$ cat config.mk
export PLATFORM = ihp-sg13g2
export DESIGN_NAME = acc_drain_serializer_flat
export DESIGN_NICKNAME = d
export VERILOG_FILES = /design/src/rtl/acc_drain_serializer_if.sv /design/src/rtl/acc_drain_serializer.sv /design/src/flat_wrapper.sv
export SDC_FILE = /design/constraint.sdc
export NUM_CORES = 1
export LEC_CHECK = 0
export BUFFER_PORTS_ARGS = -buffer_cell sg13g2_buf_2
export CAP_MARGIN = 5
export CORE_MARGIN = 35
export CORE_UTILIZATION = 50
export CTS_BUF_LIST = sg13g2_buf_4 sg13g2_buf_8
export CTS_CLUSTER_SIZE = 4
export DETAILED_ROUTE_END_ITERATION = 8
export GPL_TIMING_DRIVEN = 0
export PLACE_DENSITY_LB_ADDON = 0.15
export SYNTH_ARGS = -nofsm -noshare
export SYNTH_HDL_FRONTEND = slang
export SYNTH_SLANG_ARGS = --single-unit
$ cat constraint.sdc
create_clock -name clk -period 7.7 [get_ports clk]
set_clock_uncertainty 0.2 [all_clocks]
set_input_delay 0.77 -clock clk [delete_from_list [all_inputs] [get_ports clk]]
set_output_delay 0.77 -clock clk [all_outputs]
set_load 0.03 [all_outputs]
$ cat src/rtl/acc_drain_serializer_if.sv
// Valid/ready beat stream that carries drained accumulator columns to the writeback path.
interface acc_drain_serializer_if #(
  parameter int ACC_DATA_BITWIDTH = 32,
  parameter int IDX_BITWIDTH      = 2
);
  logic [ACC_DATA_BITWIDTH-1:0] out_data;
  logic                         out_valid;
  logic                         out_ready;
  logic [IDX_BITWIDTH-1:0]      out_col_idx;
  logic                         out_last;

  modport master (
    output out_data, out_valid, out_col_idx, out_last,
    input  out_ready
  );

  modport slave (
    input  out_data, out_valid, out_col_idx, out_last,
    output out_ready
  );
endinterface

$ cat src/rtl/acc_drain_serializer.sv
// Snapshots the accumulator bank on load and streams one column per beat.
// Optional macro ACC_DRAIN_RELU_EN clamps negative words to zero at capture.
module acc_drain_serializer #(
  parameter int ACC_DATA_BITWIDTH = 32,
  parameter int NUM_COLS          = 4,
  parameter int IDX_BITWIDTH      = $clog2(NUM_COLS)
) (
  input  logic                                  clk,
  input  logic                                  reset,
  input  logic [NUM_COLS*ACC_DATA_BITWIDTH-1:0] part_sum_flat,
  input  logic                                  load,
  output logic                                  load_ready,
  output logic                                  load_drop,
  acc_drain_serializer_if.master                out_if
);

  // state | meaning
  // IDLE  | waiting for load; load_ready high, no beat presented
  // SEND  | presenting snap_q[idx_q]; advance on each handshake

  localparam int W = ACC_DATA_BITWIDTH;
  localparam logic [IDX_BITWIDTH-1:0] LAST_IDX = IDX_BITWIDTH'(NUM_COLS - 1);
  localparam logic [IDX_BITWIDTH-1:0] IDX_ONE  = IDX_BITWIDTH'(1);

  typedef enum logic {IDLE, SEND} state_t;

  state_t                  state_q, state_d;
  logic [W-1:0]            snap_q [NUM_COLS];
  logic [IDX_BITWIDTH-1:0] idx_q, idx_d;
  logic [W-1:0]            data_q, data_d;
  logic                    valid_q, valid_d;
  logic                    last_q, last_d;
  logic                    ready_q, ready_d;
  logic                    drop_q, drop_d;
  logic                    capture;

  function automatic logic [W-1:0] condition_word(input logic [W-1:0] v);
`ifdef ACC_DRAIN_RELU_EN
    return v[W-1] ? '0 : v;
`else
    return v;
`endif
  endfunction

  always_comb begin
    state_d = state_q;
    idx_d   = idx_q;
    data_d  = data_q;
    valid_d = valid_q;
    last_d  = last_q;
    drop_d  = 1'b0;
    capture = 1'b0;
    case (state_q)
      IDLE: begin
        if (load) begin
          capture = 1'b1;
          state_d = SEND;
          idx_d   = '0;
          valid_d = 1'b1;
          data_d  = condition_word(part_sum_flat[0 +: W]);
          last_d  = 1'b0;
        end
      end
      SEND: begin
        // busy loads are dropped, including on the final-beat edge
        drop_d = load;
        if (out_if.out_ready) begin
          if (idx_q == LAST_IDX) begin
            state_d = IDLE;
            idx_d   = '0;
            valid_d = 1'b0;
            data_d  = '0;
            last_d  = 1'b0;
          end else begin
            idx_d   = idx_q + IDX_ONE;
            data_d  = snap_q[idx_q + IDX_ONE];
            last_d  = ((idx_q + IDX_ONE) == LAST_IDX);
          end
        end
      end
      default: state_d = IDLE;
    endcase
    ready_d = (state_d == IDLE);
  end

  always_ff @(posedge clk or posedge reset) begin
    if (reset) begin
      state_q <= IDLE;
      idx_q   <= '0;
      data_q  <= '0;
      valid_q <= 1'b0;
      last_q  <= 1'b0;
      ready_q <= 1'b1;
      drop_q  <= 1'b0;
      for (int k = 0; k < NUM_COLS; k++) snap_q[k] <= '0;
    end else begin
      state_q <= state_d;
      idx_q   <= idx_d;
      data_q  <= data_d;
      valid_q <= valid_d;
      last_q  <= last_d;
      ready_q <= ready_d;
      drop_q  <= drop_d;
      if (capture) begin
        for (int k = 0; k < NUM_COLS; k++)
          snap_q[k] <= condition_word(part_sum_flat[k*W +: W]);
      end
    end
  end

  assign load_ready         = ready_q;
  assign load_drop          = drop_q;
  assign out_if.out_data    = data_q;
  assign out_if.out_valid   = valid_q;
  assign out_if.out_col_idx = idx_q;
  assign out_if.out_last    = last_q;

endmodule
$ cat src/flat_wrapper.sv
// flat-port wrapper written by rule: the top's interface ports become plain ports
module acc_drain_serializer_flat 
#(
  parameter int ACC_DATA_BITWIDTH = 32,
  parameter int NUM_COLS          = 4,
  parameter int IDX_BITWIDTH      = $clog2(NUM_COLS)
)
  (clk, reset, part_sum_flat, load, load_ready, load_drop, out_if_out_data, out_if_out_valid, out_if_out_col_idx, out_if_out_last, out_if_out_ready);
  acc_drain_serializer_if #(.ACC_DATA_BITWIDTH(ACC_DATA_BITWIDTH), .IDX_BITWIDTH(IDX_BITWIDTH)) out_if_i ();
  input  logic clk;
  input  logic reset;
  input  logic [NUM_COLS*ACC_DATA_BITWIDTH-1:0] part_sum_flat;
  input  logic load;
  output logic load_ready;
  output logic load_drop;
  output wire logic [$bits(out_if_i.out_data)-1:0] out_if_out_data;
  output wire logic [$bits(out_if_i.out_valid)-1:0] out_if_out_valid;
  output wire logic [$bits(out_if_i.out_col_idx)-1:0] out_if_out_col_idx;
  output wire logic [$bits(out_if_i.out_last)-1:0] out_if_out_last;
  input wire logic [$bits(out_if_i.out_ready)-1:0] out_if_out_ready;
  assign out_if_out_data = out_if_i.out_data;
  assign out_if_out_valid = out_if_i.out_valid;
  assign out_if_out_col_idx = out_if_i.out_col_idx;
  assign out_if_out_last = out_if_i.out_last;
  assign out_if_i.out_ready = out_if_out_ready;
  acc_drain_serializer #(.ACC_DATA_BITWIDTH(ACC_DATA_BITWIDTH), .NUM_COLS(NUM_COLS), .IDX_BITWIDTH(IDX_BITWIDTH)) u_core (.clk(clk), .reset(reset), .part_sum_flat(part_sum_flat), .load(load), .load_ready(load_ready), .load_drop(load_drop), .out_if(out_if_i));
endmodule
$ cat ihp-sg13g2_excerpts/config.mk
# From ihp-sg13g2/config.mk (excerpt)
# The design's config.mk overrides what is set with ?=.
export DONT_USE_CELLS += \
sg13g2_lgcp_1 \
sg13g2_sighold \
sg13g2_slgcp_1 \
sg13g2_dfrbp_2
export IO_PLACER_V ?= Metal2
export IO_PLACER_H ?= Metal3
export CORE_MARGIN ?= 17.5
export PLACE_DENSITY ?= 0.65
export MIN_ROUTING_LAYER    ?= Metal2
export MAX_ROUTING_LAYER    ?= Metal5
$ cat ihp-sg13g2_excerpts/tech.lef
# From ihp-sg13g2/lef/sg13g2_tech.lef (excerpt)
LAYER Metal2
  TYPE ROUTING ;
  DIRECTION VERTICAL ;
  PITCH 0.48 ;
  WIDTH 0.20 ;
END Metal2
LAYER Metal3
  TYPE ROUTING ;
  DIRECTION HORIZONTAL ;
  PITCH 0.42 ;
  WIDTH 0.20 ;
END Metal3
LAYER Metal4
  TYPE ROUTING ;
  DIRECTION VERTICAL ;
  PITCH 0.48 ;
  WIDTH 0.20 ;
END Metal4
LAYER Metal5
  TYPE ROUTING ;
  DIRECTION HORIZONTAL ;
  PITCH 0.42 ;
  WIDTH 0.20 ;
END Metal5
# From ihp-sg13g2/lef/sg13g2_stdcell.lef (excerpt)
SITE CoreSite
  CLASS CORE ;
  SIZE 0.48 BY 3.78 ;
END CoreSite
$ cat ihp-sg13g2_excerpts/setRC.tcl
# From ihp-sg13g2/setRC.tcl (excerpt)
# kohm/um and pF/um, for estimates until the routed wires are extracted.
set_layer_rc -layer Metal2 -resistance 2.53519E-03 -capacitance 1.69121E-04
set_layer_rc -layer Metal3 -resistance 1.54329E-03 -capacitance 1.82832E-04
set_layer_rc -layer Metal4 -resistance 6.31424E-04 -capacitance 1.66454E-04
set_layer_rc -layer Metal5 -resistance 6.84051E-04 -capacitance 8.57431E-05
set_wire_rc -signal -resistance 2.07259E-03 -capacitance 1.73072E-04
set_wire_rc -clock -resistance 2.48603E-03 -capacitance 1.44812E-04
$ cat ihp-sg13g2_excerpts/cells.lib
/* Parts of the Liberty data used for synthesis and timing (excerpt, values as in the source).
   Cells: for some kinds of gate, the type with the most total area after synthesis. Some cells of
   the worst setup path after layout are included. Delay tables are given for some arcs of that
   path. Further tables are examples, with their first few index points only. Other cells,
   attributes and tables are omitted. */
/* ihp-sg13g2/lib/sg13g2_stdcell_typ_1p20V_25C.lib */
library (sg13g2_stdcell_typ_1p20V_25C) {
  delay_model : table_lookup;
  capacitive_load_unit (1,pf);
  leakage_power_unit : "1pW";
  time_unit : "1ns";
  voltage_unit : "1V";
  input_threshold_pct_fall : 50;
  input_threshold_pct_rise : 50;
  nom_temperature : 25;
  nom_voltage : 1.2;
  output_threshold_pct_fall : 50;
  output_threshold_pct_rise : 50;
  slew_lower_threshold_pct_fall : 20;
  slew_lower_threshold_pct_rise : 20;
  slew_upper_threshold_pct_fall : 80;
  slew_upper_threshold_pct_rise : 80;
  operating_conditions (sg13g2_stdcell_typ_1p20V_25C) {
    process : 1;
    temperature : 25;
    voltage : 1.2;
  }
  power_lut_template (POWER_7x7ds1) {
    variable_1 : input_transition_time;
    variable_2 : total_output_net_capacitance;
  }
  lu_table_template (TIMING_DELAY_7x7ds1) {
    variable_1 : input_net_transition;
    variable_2 : total_output_net_capacitance;
  }
  power_lut_template (passive_POWER_7x1ds1) {
    variable_1 : input_transition_time;
  }
  cell (sg13g2_a22oi_1) {
    area : 10.8486;
    cell_leakage_power : 138.865;
    pin (Y) {
      direction : "output";
      function : "!((A1*A2)+(B1*B2))";
      max_capacitance : 0.3;
    }
    pin (A1) {
      direction : "input";
      capacitance : 0.00310361;
    }
    pin (A2) {
      direction : "input";
      capacitance : 0.00309569;
    }
    pin (B1) {
      direction : "input";
      capacitance : 0.00303787;
    }
    pin (B2) {
      direction : "input";
      capacitance : 0.00301539;
    }
  }
  cell (sg13g2_buf_1) {
    area : 7.2576;
    pin (X) {
      direction : "output";
      function : "A";
      max_capacitance : 0.3;
      timing () {
        related_pin : "A";
        timing_sense : positive_unate;
        timing_type : combinational;
        cell_rise (TIMING_DELAY_7x7ds1) {
          index_1 ("0.0186, 0.0966, 0.174, 0.3294, 0.6408, 1.263, 2.5074");
          index_2 ("0.001, 0.0234, 0.039, 0.0648, 0.108, 0.18, 0.3");
          values ( \
            "0.0497009, 0.115315, 0.158891, 0.230819, 0.350969, 0.551218, 0.884669", \
            "0.0829743, 0.149228, 0.192875, 0.26469, 0.385024, 0.585176, 0.91895", \
            "0.103788, 0.170779, 0.214343, 0.286279, 0.406452, 0.606907, 0.940268", \
            "0.132908, 0.202704, 0.246186, 0.317797, 0.437829, 0.63809, 0.971759", \
            "0.172056, 0.249008, 0.292117, 0.363637, 0.483223, 0.683356, 1.01661", \
            "0.224761, 0.315172, 0.358203, 0.429152, 0.5489, 0.747993, 1.08054", \
            "0.295565, 0.406667, 0.45348, 0.525325, 0.64542, 0.845755, 1.1786" \
          );
        }
      }
    }
    pin (A) {
      direction : "input";
      capacitance : 0.00226339;
    }
  }
  cell (sg13g2_buf_16) {
    area : 45.36;
    cell_leakage_power : 1385.39;
    pin (X) {
      direction : "output";
      function : "A";
      max_capacitance : 4.8;
    }
    pin (A) {
      direction : "input";
      capacitance : 0.0170499;
    }
  }
  cell (sg13g2_dfrbpq_1) {
    area : 48.9888;
    cell_leakage_power : 510.516;
    pin (Q) {
      direction : "output";
      function : "IQ";
      max_capacitance : 0.3;
    }
    pin (CLK) {
      direction : "input";
      capacitance : 0.00276968;
      internal_power () {
        rise_power (passive_POWER_7x1ds1) {
          index_1 ("0.0186, 0.0966");
          values ( \
            "0.0110468, 0.0106605" \
          );
        }
      }
    }
    pin (D) {
      direction : "input";
      capacitance : 0.00141962;
    }
    pin (RESET_B) {
      direction : "input";
      capacitance : 0.00508666;
    }
    ff (IQ,IQN) {
      clear : "RESET_B'";
      clocked_on : "CLK";
      next_state : "D";
    }
  }
  cell (sg13g2_mux2_1) {
    area : 18.144;
    cell_leakage_power : 246.339;
    pin (X) {
      direction : "output";
      function : "(!S*A0)+(S*A1)";
      max_capacitance : 0.3;
      internal_power () {
        related_pin : "S";
        rise_power (POWER_7x7ds1) {
          index_1 ("0.0186, 0.0966");
          index_2 ("0.001, 0.0234");
          values ( \
            "0.00907677, 0.00945737", \
            "0.00898543, 0.00934673" \
          );
        }
      }
    }
    pin (A0) {
      direction : "input";
      capacitance : 0.00278055;
    }
    pin (A1) {
      direction : "input";
      capacitance : 0.00288461;
    }
    pin (S) {
      direction : "input";
      capacitance : 0.00505031;
    }
  }
  cell (sg13g2_nor2b_2) {
    area : 12.7008;
    pin (Y) {
      direction : "output";
      function : "!(A+!B_N)";
      max_capacitance : 0.6;
      timing () {
        related_pin : "B_N";
        timing_sense : positive_unate;
        timing_type : combinational;
        cell_rise (TIMING_DELAY_7x7ds1) {
          index_1 ("0.0186, 0.0966, 0.174, 0.3294, 0.6408, 1.263, 2.5074");
          index_2 ("0.001, 0.0468, 0.078, 0.1296, 0.216, 0.36, 0.6");
          values ( \
            "0.0785573, 0.213982, 0.30378, 0.452294, 0.700361, 1.11411, 1.80351", \
            "0.116584, 0.252127, 0.34221, 0.490906, 0.739416, 1.15316, 1.84362", \
            "0.14183, 0.278166, 0.368214, 0.51686, 0.765546, 1.17908, 1.86885", \
            "0.178896, 0.316831, 0.406917, 0.555457, 0.803968, 1.21797, 1.90772", \
            "0.230183, 0.372619, 0.462722, 0.611102, 0.859727, 1.27363, 1.96328", \
            "0.299348, 0.451771, 0.541562, 0.690273, 0.938432, 1.35275, 2.04218", \
            "0.39223, 0.563752, 0.653312, 0.801278, 1.05065, 1.46385, 2.15312" \
          );
        }
      }
    }
    pin (A) {
      direction : "input";
      capacitance : 0.00567165;
    }
    pin (B_N) {
      direction : "input";
      capacitance : 0.00268047;
    }
  }
}
# [The excerpt's cells in the synthesized netlist]
[synth_cell_usage] lib_cell="dfrbpq_1" n=135 total_area_um2=6613.5
[synth_cell_usage] lib_cell="mux2_1" n=143 total_area_um2=2594.6
[synth_cell_usage] lib_cell="buf_16" n=13 total_area_um2=589.7
[synth_cell_usage] lib_cell="a22oi_1" n=31 total_area_um2=336.3
[synth_cell_usage] lib_cell="nor2b_2" n=2 total_area_um2=25.4
[synth_cell_usage] lib_cell="buf_1" n=3 total_area_um2=21.8
[synth_cell_usage] lib_cell="other types (19)" n=163 total_area_um2=1792.6
[synth_cell_usage] lib_cell="total" n=490 total_area_um2=11973.9

# [Worst setup path after layout, arc by arc]
# With extracted wires. A load is pins plus wire; the timer also models wire resistance, so a delay can differ from the table's value at that load.
[layout_launch] path_kind="input port to flip-flop" input_arrival_ns=0.7700
[layout_arcs] lib_cell="buf_8" pins="A to X" edge_in_out="rise to rise" input_wire_delay_ns=0.0004 input_transition_ns=0.0008 fanout=3 load_cap_pF=0.0258 arc_delay_ns=0.0568
[layout_arcs] lib_cell="nor2b_2" pins="B_N to Y" edge_in_out="rise to rise" input_wire_delay_ns=0.0004 input_transition_ns=0.0249 fanout=1 load_cap_pF=0.0106 arc_delay_ns=0.1098
[layout_arcs] lib_cell="buf_8" pins="A to X" edge_in_out="rise to rise" input_wire_delay_ns=0.0001 input_transition_ns=0.0755 fanout=3 load_cap_pF=0.0330 arc_delay_ns=0.0960
[layout_arcs] lib_cell="buf_16" pins="A to X" edge_in_out="rise to rise" input_wire_delay_ns=0.0003 input_transition_ns=0.0314 fanout=2 load_cap_pF=0.0334 arc_delay_ns=0.0683
[layout_arcs] lib_cell="buf_1" pins="A to X" edge_in_out="rise to rise" input_wire_delay_ns=0.0003 input_transition_ns=0.0226 fanout=8 load_cap_pF=0.1565 arc_delay_ns=0.4866
[layout_arcs] lib_cell="buf_16" pins="A to X" edge_in_out="rise to rise" input_wire_delay_ns=0.0003 input_transition_ns=0.6355 fanout=3 load_cap_pF=0.0343 arc_delay_ns=0.2096
[layout_arcs] lib_cell="buf_1" pins="A to X" edge_in_out="rise to rise" input_wire_delay_ns=0.0001 input_transition_ns=0.0488 fanout=8 load_cap_pF=0.0792 arc_delay_ns=0.2830
[layout_arcs] lib_cell="mux2_1" pins="S to X" edge_in_out="rise to fall" input_wire_delay_ns=0.0021 input_transition_ns=0.3252 fanout=1 load_cap_pF=0.0062 arc_delay_ns=0.2382
[layout_capture] arrival_ns=2.3224 required_ns=7.6755 path_slack_ns=5.3531

==> reports/results.tsv <==
metric	value	unit
status	finished, violations left	
violations	max-fanout violations	
die_x	225	um
cts.repair.resized	0	
syn_avg_cell_area	24.4	um2
grt_max_degree	17	
start_util	51.2	%
worst-setup-path-type	primary input to flip-flop	
placed_cell_area	13900	um2
period_minus_slack	2.35	ns
clk_pin_slew	0.02	ns
worstHoldPathCells	2	
n_tap_cell	0	
diodes	0	
fmax	426	MHz
antenna_found_initial	0	
fin_area	15100	um2
rsz0062_at_grt	false	
grtUsagemetal2	19.2	%
syn_nets	622	
vias	4791	
ys_ff_latch	135	
fp.dieH	225	um
drc	0	
post_drt_wl_per_cell	40.3	um
drt-metal2-wl	16100	um
r2r_cells	9	
grt_util_all_layers	8.04	%
clockBufferDepth	3	
arrival	2.32	ns
holdBufCountCts	0	
path_cells	buf_8 -> nor2b_2 -> buf_8 -> buf_16 -> buf_1 -> buf_16 -> buf_1 -> mux2_1	
drv_slew	0	
drtIter0Drc	169	
dr.pass1.iters	4	
use_metal3	13.4	%
critPathSlowestCell	buf_1	
numCtsBuffers	49	
max_stage_delay	0.49	ns
end_kind	flip-flop	
powerDensity	210	nW/um2
area_growth_syn_to_layout	26.1	%
hp-start	u_core.snap_q[52]$_DFFE_PP0P_	
htreeDepth	5	
cts_tree	done	
netlist-cell-type-count	25	
r2r-start	u_core.state_q$_DFF_PP0_	
synth_cells	490	
crit_fanout	8	
dpl.hpwl	25300	um
core	23400	um2
cts_root_buf	buf_8	
drv_cap	0	
use_metal4	0.0842	%
dr_wl_metal3	14400	um
first_global_vias	5235	
place.gp.congestion	0.587	
drive_gt1_share	33.9	%
ys.flop_type	dfrbpq_1	
routed_wl	31000	um
clock_sinks	135	
netlist_area	12000	um2
num-nets-final	897	
synth-seq-area-share	55.2	%
wl_metal4	449	um
die_area	50500	um2
yosysWarningCount	1	
numPortBuffers	168	
critPathLaunchType	primary input	
irDropWorstVdd	2.08	mV
grt-ovfl-total	0	
leakagePower	651	nW
slew_headroom	74.6	%
final.setup.tns	0	ns
grt_pass1_wl	44000	um
vias_per_cell	6.22	
crit_start	load	
post-cts-setup-buffers	0	
worstMarginPinSlew	0.636	ns
min_path_type	flip-flop to flip-flop	
rows	40	
hold_viol	0	
drv_fanout	1	
num_io_pins	170	
postRouteAntennaNets	0	
clk_latency	0.30	ns
busiest_layer	Metal2	
finalCritPeriodShare	30.5	%
finalPower	3.16	mW
setup_viol	0	
cp_data_required_time	7.68	ns
==> routing by layer <==
| layer | up-vias | part of all wire (%) |
|---|---|---|
| Metal3 | 70 | 47 |
| Metal5 | - | 0.035 |
| Metal4 | 3 | 1.4 |
| Metal1 | 2455 | - |
| Metal2 | 2263 | 52 |
==> through the flow <==
step                setup slack, ns  hold WS [ns]  util, %  instances
detailed placement             5.03        0.0994     59.5        714
global placement               3.31        0.0933     57.8        658
floorplan                      4.22        0.0841        -        490
finish                         5.35         0.108     64.6        770
global route                   5.31         0.120     64.6        770
CTS                            5.34         0.107     64.6        770
==> layout make-up <==
type | instances | area, um2
fillers | 1114 | 8270
multi-input cells | 306 | 4230
clock inverters | 7 | 38.1
repair buffers | 224 | 1930
plain buffers | 43 | 1090
flip-flops and latches | 135 | 6610
clock buffers | 49 | 1160
inverters | 6 | 38.1
==> cell usage after synthesis (6+ instances only) <==
library cell / n / area [um2]
buf_4: 6 / 87.1
nand3_1: 31 / 281
nor2b_1: 33 / 299
a21oi_1: 16 / 145
mux2_1: 143 / 2590
a22oi_1: 31 / 336
buf_2: 7 / 63.5
buf_16: 13 / 590
buf_8: 14 / 330
dfrbpq_1: 135 / 6610
nand2b_1: 16 / 145
a221oi_1: 16 / 232
==> sequential cells by signal, indices dropped and copies added (netlist names) <==
register and cells:
u_core.snap_q 96, u_core.out_if.out_data 32, u_core.out_if.out_col_idx 2, u_core.load_drop 1
u_core.load_ready 1, u_core.out_if.out_last 1, u_core.out_if.out_valid 1, u_core.state_q 1
==> cells by family after synthesis <==
| kind of cell | count (synthesis) | synth area share (%) |
|---|---|---|
| and+or+nand+nor | 95 | 7.26 |
| AOI/OAI and AO/OA | 68 | 6.40 |
| muxes | 143 | 21.7 |
| buffers and inverters | 49 | 9.44 |
| DFF | 135 | 55.2 |
==> path summary, 6_finish.rpt <==
path	to	slack, ns
min reg2reg	u_core.out_if.out_data[20]$_DFFE_PP0P_	0.11
min	u_core.out_if.out_data[20]$_DFFE_PP0P_	0.11
max	u_core.snap_q[43]$_DFFE_PP0P_	5.35
max reg2reg	u_core.snap_q[43]$_DFFE_PP0P_	5.51
max in group asynchronous	u_core.snap_q[26]$_DFFE_PP0P_	5.89
min in group asynchronous	u_core.snap_q[95]$_DFFE_PP0P_	0.79
==> power breakdown <==
| part | switching, mW | internal [mW] | total, mW |
|---|---|---|---|
| clock | 0.232 | 0.467 | 0.699 |
| combinational | 0.404 | 0.513 | 0.917 |
| sequential | 0.125 | 1.42 | 1.55 |
==> critical path: cells and delay by family <==
kind	cells	cell delay [ns]
buffers and inverters	6	1.21
and+or+nand+nor	1	0.11
muxes	1	0.24
==> placed cells by master (no fill, tap or decap), drive strengths merged <==
| cell | netlist | layout |
|---|---|---|
| inv | 6 | 13 |
| nand2b | 16 | 16 |
| dfrbpq | 135 | 135 |
| mux2 | 143 | 143 |
| or2 | 1 | 1 |
| nand4 | 2 | 2 |
| nand3b | 1 | 1 |
| nor2 | 1 | 1 |
| nand3 | 31 | 31 |
| a21oi | 16 | 16 |
| and2 | 2 | 2 |
| a221oi | 16 | 16 |
| a21o | 2 | 2 |
| nor3 | 1 | 1 |
| nand2 | 5 | 5 |
| a22oi | 31 | 31 |
| o21ai | 3 | 3 |
| nor2b | 35 | 35 |
| buf | 43 | 316 |
Power figures use the tool's default switching activity.
